## src/rtl/layer_sched_pkg.sv

```systemverilog
`default_nettype none
// ============================================================================
// Module   : layer_sched_pkg
// Purpose  : Shared types, default widths and arithmetic helpers for the
//            layer MAC scheduler and its accumulator datapath.
// Contents : state_t        - scheduler FSM state encoding
//            DATA_W_DEF     - default activation/weight/bias width
//            ACC_W_DEF      - default accumulator/output width
//            sext64()       - sign-extend a w-bit value to 64 bits
//            clamp64()      - clamp a 64-bit value to the signed w-bit range
// Options  : none (LAYER_SCHED_SAT_EN is consumed by node_mac_acc)
// Revision : 1.0 - initial release
// ============================================================================
package layer_sched_pkg;

  localparam int DATA_W_DEF = 8;
  localparam int ACC_W_DEF  = 16;

  typedef enum logic [2:0] {
    S_IDLE  = 3'd0,
    S_MAC   = 3'd1,
    S_DRAIN = 3'd2,
    S_OUT   = 3'd3,
    S_DONE  = 3'd4
  } state_t;

  // Values are carried in a 64-bit container so one helper serves any
  // width; callers pass the zero-padded raw bits and the live width w.
  function automatic logic signed [63:0] sext64(input logic [63:0] v,
                                                input int unsigned w);
    logic [63:0] sh;
    sh = v << (64 - w);
    return $signed(sh) >>> (64 - w);
  endfunction

  function automatic logic signed [63:0] clamp64(input logic signed [63:0] v,
                                                 input int unsigned w);
    logic signed [63:0] hi;
    logic signed [63:0] lo;
    hi = (64'sd1 <<< (w - 1)) - 64'sd1;
    lo = -hi - 64'sd1;
    if (v > hi)      return hi;
    else if (v < lo) return lo;
    else             return v;
  endfunction

endpackage
`default_nettype wire

```

## src/rtl/node_mac_acc.sv

```systemverilog
`default_nettype none
// ============================================================================
// Module   : node_mac_acc
// Purpose  : Shared signed 8x8 multiply with bias-load / accumulate select
//            and the accumulator register for one neuron at a time.
// Ports    : clk, rst      - clock, async active-high reset
//            i_en          - a read result is present this cycle
//            i_load        - the present result is k=0 (load bias + product)
//            i_act, i_wgt  - signed activation and weight
//            i_bias        - signed bias (used when i_load=1)
//            o_acc_next    - accumulator value after this cycle's update
// Options  : LAYER_SCHED_SAT_EN - saturate every update to the ACC_W range;
//            otherwise the accumulator wraps modulo 2^ACC_W.
// Revision : 1.0 - initial release
// ============================================================================
module node_mac_acc
  import layer_sched_pkg::*;
#(
  parameter int DATA_W = DATA_W_DEF,
  parameter int ACC_W  = ACC_W_DEF
) (
  input  logic              clk,
  input  logic              rst,
  input  logic              i_en,
  input  logic              i_load,
  input  logic [DATA_W-1:0] i_act,
  input  logic [DATA_W-1:0] i_wgt,
  input  logic [DATA_W-1:0] i_bias,
  output logic [ACC_W-1:0]  o_acc_next
);

  logic [ACC_W-1:0]    r_acc;
  logic [2*DATA_W-1:0] w_act_x;
  logic [2*DATA_W-1:0] w_wgt_x;
  logic [2*DATA_W-1:0] w_prod;
  logic signed [63:0]  w_prod64;
  logic signed [63:0]  w_base64;
  logic signed [63:0]  w_sum64;
  logic [ACC_W-1:0]    w_next;

  // Low 2*DATA_W bits of the product of sign-extended operands equal the
  // full signed product, so a plain multiply suffices.
  assign w_act_x = {{DATA_W{i_act[DATA_W-1]}}, i_act};
  assign w_wgt_x = {{DATA_W{i_wgt[DATA_W-1]}}, i_wgt};
  assign w_prod  = w_act_x * w_wgt_x;

  assign w_prod64 = sext64({{(64-2*DATA_W){1'b0}}, w_prod}, 2*DATA_W);
  assign w_base64 = i_load ? sext64({{(64-DATA_W){1'b0}}, i_bias}, DATA_W)
                           : sext64({{(64-ACC_W){1'b0}}, r_acc}, ACC_W);
  assign w_sum64  = w_base64 + w_prod64;

`ifdef LAYER_SCHED_SAT_EN
  logic signed [63:0] w_sat64;
  logic               w_unused_hi;
  assign w_sat64     = clamp64(w_sum64, ACC_W);
  assign w_next      = w_sat64[ACC_W-1:0];
  assign w_unused_hi = ^w_sat64[63:ACC_W];
`else
  logic w_unused_hi;
  assign w_next      = w_sum64[ACC_W-1:0];
  assign w_unused_hi = ^w_sum64[63:ACC_W];
`endif

  assign o_acc_next = w_next;

  always_ff @(posedge clk or posedge rst) begin
    if (rst) begin
      r_acc <= '0;
    end else if (i_en) begin
      r_acc <= w_next;
    end
  end

endmodule
`default_nettype wire

```

## src/rtl/layer_mac_scheduler.sv

```systemverilog
`default_nettype none
// ============================================================================
// Module   : layer_mac_scheduler
// Purpose  : Time-multiplexed fully-connected layer controller. One shared
//            MAC evaluates NUM_NODES neurons of NUM_IN inputs each, adds the
//            bias, applies ReLU and emits results over valid/ready.
// Ports    : clk, reset            - clock, async active-high reset
//            start                 - layer request, accepted in IDLE only
//            busy, done            - run status / end-of-run pulse
//            rd_en                 - read strobe to act/weight/bias memories
//            act_addr, w_addr, b_addr - memory addresses (k, node*NUM_IN+k, node)
//            act_data, w_data, b_data - read data, one cycle after rd_en
//            out_valid, out_ready  - result handshake
//            out_idx, out_data     - neuron index and ReLU result
// Options  : LAYER_SCHED_SAT_EN - saturating accumulator (see node_mac_acc)
// Revision : 1.0 - initial release
// ============================================================================
module layer_mac_scheduler
  import layer_sched_pkg::*;
#(
  parameter int NUM_IN    = 15,
  parameter int NUM_NODES = 16,
  parameter int DATA_W    = DATA_W_DEF,
  parameter int ACC_W     = ACC_W_DEF
) (
  input  logic                                  clk,
  input  logic                                  reset,
  input  logic                                  start,
  output logic                                  busy,
  output logic                                  done,
  output logic                                  rd_en,
  output logic [$clog2(NUM_IN)-1:0]             act_addr,
  output logic [$clog2(NUM_NODES*NUM_IN)-1:0]   w_addr,
  output logic [$clog2(NUM_NODES)-1:0]          b_addr,
  input  logic [DATA_W-1:0]                     act_data,
  input  logic [DATA_W-1:0]                     w_data,
  input  logic [DATA_W-1:0]                     b_data,
  output logic                                  out_valid,
  input  logic                                  out_ready,
  output logic [$clog2(NUM_NODES)-1:0]          out_idx,
  output logic [ACC_W-1:0]                      out_data
);

  localparam int AW_ACT = $clog2(NUM_IN);
  localparam int AW_W   = $clog2(NUM_NODES*NUM_IN);
  localparam int AW_B   = $clog2(NUM_NODES);
  localparam logic [AW_ACT-1:0] c_k_last    = AW_ACT'(NUM_IN - 1);
  localparam logic [AW_B-1:0]   c_node_last = AW_B'(NUM_NODES - 1);

  state_t            r_state;
  logic              r_busy;
  logic              r_done;
  logic              r_rd_en;
  logic [AW_ACT-1:0] r_act_addr;
  logic [AW_W-1:0]   r_w_addr;
  logic [AW_B-1:0]   r_b_addr;   // doubles as the current node index
  logic              r_out_valid;
  logic [AW_B-1:0]   r_out_idx;
  logic [ACC_W-1:0]  r_out_data;
  logic              r_vld_d;    // read data arrives this cycle
  logic              r_k0_d;     // ...and it belongs to k=0
  logic [ACC_W-1:0]  w_acc_next;

  node_mac_acc #(
    .DATA_W (DATA_W),
    .ACC_W  (ACC_W)
  ) u_mac (
    .clk        (clk),
    .rst        (reset),
    .i_en       (r_vld_d),
    .i_load     (r_k0_d),
    .i_act      (act_data),
    .i_wgt      (w_data),
    .i_bias     (b_data),
    .o_acc_next (w_acc_next)
  );

  always_ff @(posedge clk or posedge reset) begin
    if (reset) begin
      r_state     <= S_IDLE;
      r_busy      <= 1'b0;
      r_done      <= 1'b0;
      r_rd_en     <= 1'b0;
      r_act_addr  <= '0;
      r_w_addr    <= '0;
      r_b_addr    <= '0;
      r_out_valid <= 1'b0;
      r_out_idx   <= '0;
      r_out_data  <= '0;
      r_vld_d     <= 1'b0;
      r_k0_d      <= 1'b0;
    end else begin
      r_vld_d <= r_rd_en;
      r_k0_d  <= (r_act_addr == '0);
      r_done  <= 1'b0;
      case (r_state)
        S_IDLE: begin
          if (start) begin
            r_state    <= S_MAC;
            r_busy     <= 1'b1;
            r_rd_en    <= 1'b1;
            r_act_addr <= '0;
            r_w_addr   <= '0;
            r_b_addr   <= '0;
          end
        end
        S_MAC: begin
          if (r_act_addr == c_k_last) begin
            r_state <= S_DRAIN;
            r_rd_en <= 1'b0;
          end else begin
            r_act_addr <= r_act_addr + AW_ACT'(1);
            r_w_addr   <= r_w_addr + AW_W'(1);
          end
        end
        S_DRAIN: begin
          // The last product lands on this edge, so ReLU uses the
          // accumulator's next value rather than the registered one.
          r_state     <= S_OUT;
          r_out_valid <= 1'b1;
          r_out_idx   <= r_b_addr;
          r_out_data  <= w_acc_next[ACC_W-1] ? '0 : w_acc_next;
        end
        S_OUT: begin
          if (out_ready) begin
            r_out_valid <= 1'b0;
            if (r_b_addr == c_node_last) begin
              r_state <= S_DONE;
              r_busy  <= 1'b0;
              r_done  <= 1'b1;
            end else begin
              // Weight address runs contiguously across nodes.
              r_state    <= S_MAC;
              r_rd_en    <= 1'b1;
              r_act_addr <= '0;
              r_w_addr   <= r_w_addr + AW_W'(1);
              r_b_addr   <= r_b_addr + AW_B'(1);
            end
          end
        end
        S_DONE: begin
          r_state <= S_IDLE;
        end
        default: begin
          r_state <= S_IDLE;
        end
      endcase
    end
  end

  assign busy      = r_busy;
  assign done      = r_done;
  assign rd_en     = r_rd_en;
  assign act_addr  = r_act_addr;
  assign w_addr    = r_w_addr;
  assign b_addr    = r_b_addr;
  assign out_valid = r_out_valid;
  assign out_idx   = r_out_idx;
  assign out_data  = r_out_data;

endmodule
`default_nettype wire

```

## config.mk

```make
export PLATFORM = asap7
export DESIGN_NAME = layer_mac_scheduler
export DESIGN_NICKNAME = d
export VERILOG_FILES = /design/src/rtl/layer_sched_pkg.sv /design/src/rtl/node_mac_acc.sv /design/src/rtl/layer_mac_scheduler.sv
export SDC_FILE = /design/constraint.sdc
export NUM_CORES = 1
export LEC_CHECK = 0
export ABC_AREA = 1
export BUFFER_PORTS_ARGS = -buffer_cell BUFx4_ASAP7_75t_R
export CAP_MARGIN = 20
export CORE_ASPECT_RATIO = 0.7
export CORE_MARGIN = 1
export CORE_UTILIZATION = 35
export CORNER = WC
export CTS_BUF_LIST = BUFx4_ASAP7_75t_R BUFx8_ASAP7_75t_R
export DETAILED_ROUTE_END_ITERATION = 7
export PLACE_DENSITY = 0.63
export REMOVE_ABC_BUFFERS = 1
export SYNTH_ARGS = -nofsm -noshare
export SYNTH_HDL_FRONTEND = slang
export SYNTH_SLANG_ARGS = --single-unit
```

## constraint.sdc

```tcl
# times in ps, capacitances in fF
create_clock -name clk -period 2420 [get_ports clk]
set_input_delay 0 -clock clk [delete_from_list [all_inputs] [get_ports clk]]
set_output_delay 0 -clock clk [all_outputs]
set_load 0.5 [all_outputs]
```

==> results.md, run 1 <==
* Critical path endpoint category: flip-flop
* # Max-Cap Violations at 0
* Startpoint class of the critical path: flip-flop
* CP bufs+invs at 3
* Slew Viols, Final at 0
* Area delta synth->final at 13.1%
* M2 WL at between 700 and 800 um
* M4 routed WL at ~130 um
* # nets final at about 960
* # rows at 50
* Die X at between 20 and 25 um
* RSZ-0062 raised after global routing: false
* CTS tree: done
* Share of the synthesized area in the top cell type at 0.246
* Global-route wire length before repair at 2870 um
* Post-DP HPWL at roughly 1500 um
* Seq. cell area at between 20 and 25 um^2
* Max FO, Critical Path at 16
* Initial Utilization at 0.353
* CTS Hold Buffers Added at 4
* Worst Tran Pin Value at 252 ps
* Clock tree root driver cell: BUFx4
* Top post-synthesis cells by area: DFFASRHQNx1 25%, FAx1 12%, XOR2x2 9.4%, INVx1 7.5%, AND2x2 6.7%
* RePlAce Congestion at ~0.56
* Pin count of the biggest net entering global routing at 34
* Die Y at about 16 um
* Hold Vio Cnt, Final at 0
* YS warnings at 1
* Antenna-violating nets left at 0
* Worst path required time at 2497 ps
* Worst-path clk slew at about 31 ps
* Antenna diodes at 0
* Cells after synthesis at 763
* Top post-synthesis cells by count: 159 x INVx1, 71 x AND2x2, 71 x NOR2x1, 60 x DFFASRHQNx1
* Slowest-stage cell, CP: DFFASRHQNx1
* Status: complete, no violations
* I/O Pins at 68
* Post-Syn Area at 92.4 um^2
* Core area at between 200 and 300 um^2
* Final-layout fill cell count at 1,342
* Setup Viol. Count Final at 0
* Vias in the first global route at about 6,000
* Leading area contributor after synthesis: DFFASRHQNx1
* Fraction of layout cells with a size suffix above 1 at 0.286
* CTS buffer count at 9
* Worst clock skew at 7.50 ps
* DRT iter0 DRCs at about 100
* Via count at just over 6,000
* Fin crit share at 0.517
* Delay-heaviest family, CP: adder cells
* Full die area at around 330 um^2
* Maximum clock rate at 799 MHz
* Total wire length at about 1700 um
* CP cell instances: INVx2 -> NAND2x1 -> OAI21x1 -> XNOR2x2 -> FAx1 -> INVx1 -> FAx1 -> INVx1 -> FAx1 -> NOR2x1 -> XOR2x2 -> XOR2x1 -> XOR2x1 -> NOR3x1 -> OAI21x1 -> AOI21x1 -> OAI21x1 -> OAI21x1
* Setup CP Type: flip-flop to flip-flop
* Post-cts gate resize count at 0
* WL per Instance at 1.73 um
* Worst-Skew Late Latency at between 90 and 100 ps
* Max_slew headroom at 0.212
* Top_reg_cell synth: DFFASRHQNx1
* Multi-input gate area at between 60 and 70 um^2
* Final Hold Slack at ~8.4 ps
* Syn_area_per_cell at ~0.12 um^2
* Hold Crit Class: input port to flip-flop
* Count leader, synth: INVx1
* Ys async rst share at 1.00
* Via density at about 6.3
* Tmin final at ~1300 ps
* Setup bufs post-CTS at 0
* GRT overflow at 0
* Clock Path Buffers at 2
* Wire length on M3 at 746 um
* GRT Util Overall at 0.0650
* Sequential area share after synthesis at 0.246
* FF+latch count, synth at 60
* Port-buffer cells at 66
* Yosys cell types at 32
* CP arrival at ~1300 ps
* DRC Markers at 0
* Max incr delay on CP at 151 ps
* Setup TNS at 0 ps
* First-pass DRT Iterations at 3
* Clock sink count at 60
* H-tree depth at 3
* Crit-path most repeated cell: OAI21x1
==> per-stage QoR <==
stage          setup slack (ps)  area (um^2)  instances  utilization
2_1_floorplan              1281         92.7        794            -
3_3_place_gp               1203          103        964        0.392
3_5_place_dp               1173          103        964        0.392
4_1_cts                    1171          105        984        0.399
5_1_grt                    1081          105        984        0.399
6_report                   1168          105        984        0.399
==> sequential cells by signal, summed over array words and instances, names as in the netlist <==
name and flops:
r_state 3, w_addr 8, act_addr 4, out_valid 1, out_data 15, u_mac.r_acc 16, r_vld_d 1, out_idx 4
rd_en 1, busy 1, b_addr 4, r_k0_d 1, done 1
==> cells by family (layout without fill, tap and decap cells) <==
kind of cell,count (synthesis),after routing,synth area share
other cells,2,61,0.000947
simple gates,241,241,0.238
fa+ha+maj,62,62,0.132
compound gates,140,140,0.161
flops,60,60,0.246
xor+xnor,69,69,0.120
buf+inv,189,251,0.101
==> layout make-up <==
class	instances	share of cell area
Sequential cell	60	0.218
Tie cell	61	0.0255
Timing Repair Buffer	74	0.0700
Clock buffer	11	0.0114
Inverter	161	0.0679
Multi-Input combinational cell	512	0.576
Tap cell	100	0.0279
Clock inverter	5	0.00307
==> cells in the final DEF, fill, tap and decap left out, drive strengths merged, types with 2 or more instances in the layout <==
cell type	count
OR3	5
OR2	4
NAND2	57
AO21	47
NOR3	3
AND3	17
OA211	2
XNOR2	13
OA21	9
AND2	71
OAI21	43
AND4	4
TIEHI	60
XOR2	56
INV	166
DFFASRHQN	60
NAND3	8
NOR2	71
AOI21	35
MAJ	6
BUF	85
FA	56
AO32	2
==> layer usage <==
layer | vias to the layer above | global-route usage | share of wire
M7 | - | 0 | 0
M6 | 0 | 0 | 0
M5 | 0 | 0.0142 | 0.030
M4 | 57 | 0.0179 | 0.075
M3 | 265 | 0.113 | 0.44
M2 | 3506 | 0.174 | 0.45
M1 | 2353 | - | -
==> final timing paths <==
kind	to	cells after the start	start	slack, ps
min in group asynchronous	b_addr[2]$_DFFE_PP0P_	4	reset	10
worst min register to register	r_vld_d$_DFF_PP0_	1	rd_en$_DFFE_PP0P_	74
worst max-delay path	out_data[3]$_DFFE_PP0P_	18	r_k0_d$_DFF_PP0_	1168
max in group asynchronous	r_state[1]$_DFFE_PP0P_	5	reset	2231
worst min-delay path	done$_DFF_PP0_	4	out_ready	8
worst max register to register	out_data[3]$_DFFE_PP0P_	18	r_k0_d$_DFF_PP0_	1168
==> worst min-delay path, delay by kind of cell <==
kind                   cells  cell delay, ps
buffers and inverters      3              93
and+or+nand+nor            1              30
Power of run 1 is left out: the tool's default activity adds up to more than one toggle a clock period on the data nets, which glitch-free logic cannot reach.
==> run 2, diff against run 1 <==
- clock period: 2420 -> 1240 ps (I/O delays scaled with it)
==> results.md, run 2 (same netlist as run 1, synthesis figures left out) <==
* WL per Instance at around 1.7 um
* DRC Markers at 0
* Worst clock skew at about 6.7 ps
* Max reg flops at 16
* Core area at ~260 um^2
* Setup Viol. Count Final at 0
* Tmin final at ~1200 ps
* Hold Crit Class: input port to flip-flop
* Die Y at 15.6 um
* Reg2reg setup slack at between 80 and 90 ps
* Clock sink count at 60
* Clock Path Buffers at 2
* Clock tree root driver cell: BUFx4
* Pin count of the biggest net entering global routing at 38
* Worst setup endpoint: out_data[0]$_DFFE_PP0P_
* H-tree depth at 3
* RSZ-0062 raised after global routing: false
* CP arrival at about 1200 ps
* GRT overflow at 0
* R2r startpoint: r_k0_d$_DFF_PP0_
* Reg with most FFs: u_mac.r_acc
* Full die area at between 300 and 400 um^2
* Slew Viols, Final at 0
* Via count at around 6,200
* Max FO, Critical Path at 16
* Maximum clock rate at a little under 900 MHz
* I/O Pins at 68
* Vias in the first global route at 5,901
* Startpoint class of the critical path: flip-flop
* Die X at between 20 and 25 um
* Fraction of layout cells with a size suffix above 1 at 0.288
* DRT iter0 DRCs at between 60 and 70
* Setup CP Type: flip-flop to flip-flop
* Hold Vio Cnt, Final at 0
* Reg2reg end: out_data[0]$_DFFE_PP0P_
* R2R depth at 18
* GRT Util Overall at 0.0643
* Worst-Skew Late Latency at 90 ps
* Status: complete, no violations
* Area delta synth->final at 13.4%
* Commonest cells after routing, fill and taps aside: 158 x INVx1, 76 x BUFx4, 71 x NOR2x1, 71 x AND2x2
* First-pass DRT Iterations at 4
* # Max-Cap Violations at 0
* CTS buffer count at 9
* Antenna-violating nets left at 0
* Worst-path clk slew at 32 ps
* RePlAce Congestion at ~0.54
* Worst Tran Pin Value at 253 ps
* Global-route wire length before repair at between 2000 and 3000 um
* # nets final at approximately 970
* Max_slew headroom at 0.208
* Antenna diodes at 0
* Critical path endpoint category: flip-flop
* Total wire length at 1690 um
* CTS tree: done
* # rows at 50
* Start point of the critical path: r_k0_d$_DFF_PP0_
* Via density at about 6.3
* Port-buffer cells at 66
* Most common cell after layout, fill and taps aside: INVx1
* Setup TNS at 0 ps
* Post-DP HPWL at around 1500 um
* Worst path required time at approximately 1300 ps
* Setup bufs post-CTS at 0
* Initial Utilization at 0.353
* Fin crit share at 0.929
-- run 2: cell types whose count changed in the layout (fill, tap and decap cells not counted), sizes merged --
cell,delta
BUF,+3
INV,-1
-- run 2: worst max-delay path, stage by stage, from the launching register on --
cell and delay, ps:
DFFASRHQNx1 101, INVx2 64, NAND2x1 62, OA21x2 49, OAI21x1 27, FAx1 96
INVx1 30, FAx1 127, INVx1 30, FAx1 89, NOR2x1 39, XOR2x2 70
XOR2x1 48, XOR2x1 53, NOR3x1 33, OAI21x1 33, AOI21x1 24, OAI21x1 116
OAI21x1 36
-- run 2: layer usage --
metal	global-route usage	wire, um	up-vias
M1	-	-	2360
M2	0.168	751	3519
M3	0.118	761	283
M4	0.0148	124	57
M5	0.0141	48	0
M6	0	0	0
M7	0	0	-
-- run 2: how the worst min path moves through the flow --
stage,from,end,depth (start not counted)
5_1_grt,out_ready,done$_DFF_PP0_,4
3_5_place_dp,reset,w_addr[1]$_DFFE_PP0P_,2
4_1_cts,act_data[0],u_mac.r_acc[0]$_DFFE_PP0P_,4
6_report,act_data[0],u_mac.r_acc[0]$_DFFE_PP0P_,4
3_3_place_gp,reset,w_addr[2]$_DFFE_PP0P_,2
2_1_floorplan,out_ready,done$_DFF_PP0_,1
-- run 2: what timing repair did --
| item | CTS | global route |
|---|---|---|
| resized for setup | 0 | 0 |
| endpoints found under the setup margin | 0 | 0 |
| hold buffers | 5 | 0 |
| hold endpoints to repair | 26 | 0 |
-- run 2: metrics by stage --
stage	worst slack [ps]	util	std cells	hold slack, ps	area (um^2)
floorplan	101	-	794	8.75	92.7
detailed placement	87.0	0.393	965	45.7	103
global placement	106	0.393	965	45.1	103
global route	15.2	0.400	986	4.55	105
finish	88.6	0.400	986	8.11	105
CTS	84.8	0.400	986	6.83	105
-- run 2: layout make-up --
class	count	area [um^2]
fillers	1312	157
multi-input cells	512	60.2
flip-flops and latches	60	22.7
repair buffers	76	7.46
inverters	161	7.10
well taps	100	2.92
tie cells	61	2.67
clock buffers	12	1.37
clock inverters	4	0.277
Power of run 2 is left out for the same reason.
==> run 3, diff against run 2 <==
- CTS_BUF_LIST: BUFx4_ASAP7_75t_R BUFx8_ASAP7_75t_R -> BUFx8_ASAP7_75t_R BUFx16f_ASAP7_75t_R
==> results.md, run 3 (same netlist as run 1, synthesis figures left out) <==
* DRC Markers at 0
* Via count at 6,222
* GRT Util Overall at 0.0648
* Commonest cells after routing, fill and taps aside: 159 x INVx1, 71 x NOR2x1, 71 x AND2x2
* Clock sink count at 60
* Fraction of layout cells with a size suffix above 1 at 0.286
* Port-buffer cells at 66
* Slew Viols, Final at 0
* Setup CP Type: flip-flop to flip-flop
* Reg with most FFs: u_mac.r_acc
* Layout Cells excl Fill at 985
* WL per Instance at approximately 1.7 um
* Placed Cells at roughly 970
* CTS tree: done
* Worst-Skew Late Latency at between 70 and 80 ps
* Max incr delay on CP at 127 ps
* # Max-Cap Violations at 0
* Maximum clock rate at roughly 870 MHz
* CP cell instances: INVx2 -> NAND2x1 -> OA21x2 -> OAI21x1 -> FAx1 -> INVx1 -> FAx1 -> INVx1 -> FAx1 -> NOR2x1 -> XOR2x2 -> XOR2x1 -> XOR2x1 -> NOR3x1 -> OAI21x1 -> AOI21x1 -> OAI21x1 -> OAI21x1
* Worst clock skew at approximately 5 ps
* Core area at 262 um^2
* Most common cell after layout, fill and taps aside: INVx1
* Clock Path Buffers at 2
* Status: complete, no violations
* Critical path endpoint category: flip-flop
* H-tree depth at 3
* Reg2reg setup slack at 89 ps
* # nets final at approximately 960
* Full die area at between 300 and 400 um^2
* Setup Viol. Count Final at 0
* Hold Crit Class: input port to flip-flop
* GRT overflow at 0
* Hold Vio Cnt, Final at 0
* DRT iter0 DRCs at 63
* Delay-heaviest family, CP: adder cells
* Area delta synth->final at 14.0%
* Die Y at about 16 um
* CP bufs+invs at 3
* Total wire length at between 1500 and 2000 um
* Setup TNS at 0 ps
* Max_slew headroom at 0.211
* Die X at about 21 um
* Global-route wire length before repair at approximately 2900 um
* Max reg flops at 16
* Clock tree root driver cell: BUFx8
* Vias in the first global route at 5,895
* CP arrival at around 1200 ps
* Final-layout fill cell count at 1,314
* Seq. cell area at 22.7 um^2
* Multi-input gate area at between 60 and 70 um^2
* Startpoint class of the critical path: flip-flop
* Max FO, Critical Path at 16
* Crit-path most repeated cell: OAI21x1
* Antenna diodes at 0
* # rows at 50
* Worst-path clk slew at between 20 and 25 ps
* Slowest-stage cell, CP: FAx1
* Fin crit share at 0.928
* Initial Utilization at 0.353
* Post-DP HPWL at approximately 1500 um
* Worst path required time at 1302 ps
* Tmin final at approximately 1200 ps
* First-pass DRT Iterations at 4
* Antenna-violating nets left at 0
* Worst Tran Pin Value at around 250 ps
* CTS buffer count at 9
* Pin count of the biggest net entering global routing at 38
* Via density at approximately 6.3
* RePlAce Congestion at around 0.54
* I/O Pins at a little under 70
* RSZ-0062 raised after global routing: false
run 3: changes by cell type in the layout (fill, tap and decap cells not counted):
cell   before  now
INVx1     158  159
BUFx4      76   66
BUFx8       2   11
BUFx2      10    9
run 3: layer usage:
layer | share of wire | vias to the layer above | track usage | wire length (um)
M7 | 0 | - | 0 | 0
M6 | 0 | 0 | 0 | 0
M5 | 0.028 | 0 | 0.0144 | 48
M4 | 0.071 | 64 | 0.0158 | 120
M3 | 0.45 | 275 | 0.119 | 771
M2 | 0.45 | 3525 | 0.168 | 756
M1 | - | 2358 | - | -
run 3: worst reg2reg max path, stage delays in order (launching register included):
cell and delay [ps]:
DFFASRHQNx1 98, INVx2 64, NAND2x1 64, OA21x2 49, OAI21x1 27, FAx1 97
INVx1 30, FAx1 127, INVx1 30, FAx1 89, NOR2x1 39, XOR2x2 70
XOR2x1 49, XOR2x1 53, NOR3x1 33, OAI21x1 33, AOI21x1 25, OAI21x1 117
OAI21x1 45
run 3: area by class of cell:
cell class	instances	area share
clock buffer	11	0.0183
clock inverter	5	0.00305
inverter	161	0.0674
multi-input combinational	512	0.572
sequential	60	0.216
tap	100	0.0277
tie	61	0.0253
timing repair buffer	75	0.0702
run 3: stage by stage:
| stage | util | cell area (um^2) | worst slack, ps | hold slack [ps] |
|---|---|---|---|---|
| final | 0.402 | 105 | 88.8 | 7.39 |
| after global routing | 0.402 | 105 | 14.3 | 9.14 |
| after CTS | 0.402 | 105 | 85.3 | 8.11 |
| after detailed placement | 0.393 | 103 | 87.0 | 45.7 |
| after global placement | 0.393 | 103 | 106 | 45.1 |
| after floorplan | - | 92.7 | 101 | 8.75 |
run 3: final timing paths:
check                                       start                      end  cells past startpoint
worst max-delay path             r_k0_d$_DFF_PP0_  out_data[0]$_DFFE_PP0P_                     18
worst min-delay path                    out_ready   r_state[1]$_DFFE_PP0P_                      4
worst max register to register   r_k0_d$_DFF_PP0_  out_data[0]$_DFFE_PP0P_                     18
worst min register to register  rd_en$_DFFE_PP0P_        r_vld_d$_DFF_PP0_                      1
max in group asynchronous                   reset           done$_DFF_PP0_                      5
min in group asynchronous                   reset    w_addr[1]$_DFFE_PP0P_                      4
run 3: timing repair:
item	CTS	global route
resized for setup	0	0
hold buffers	4	0
endpoints found under the hold margin	26	0
setup buffers	0	0
Power of run 3 is left out for the same reason.
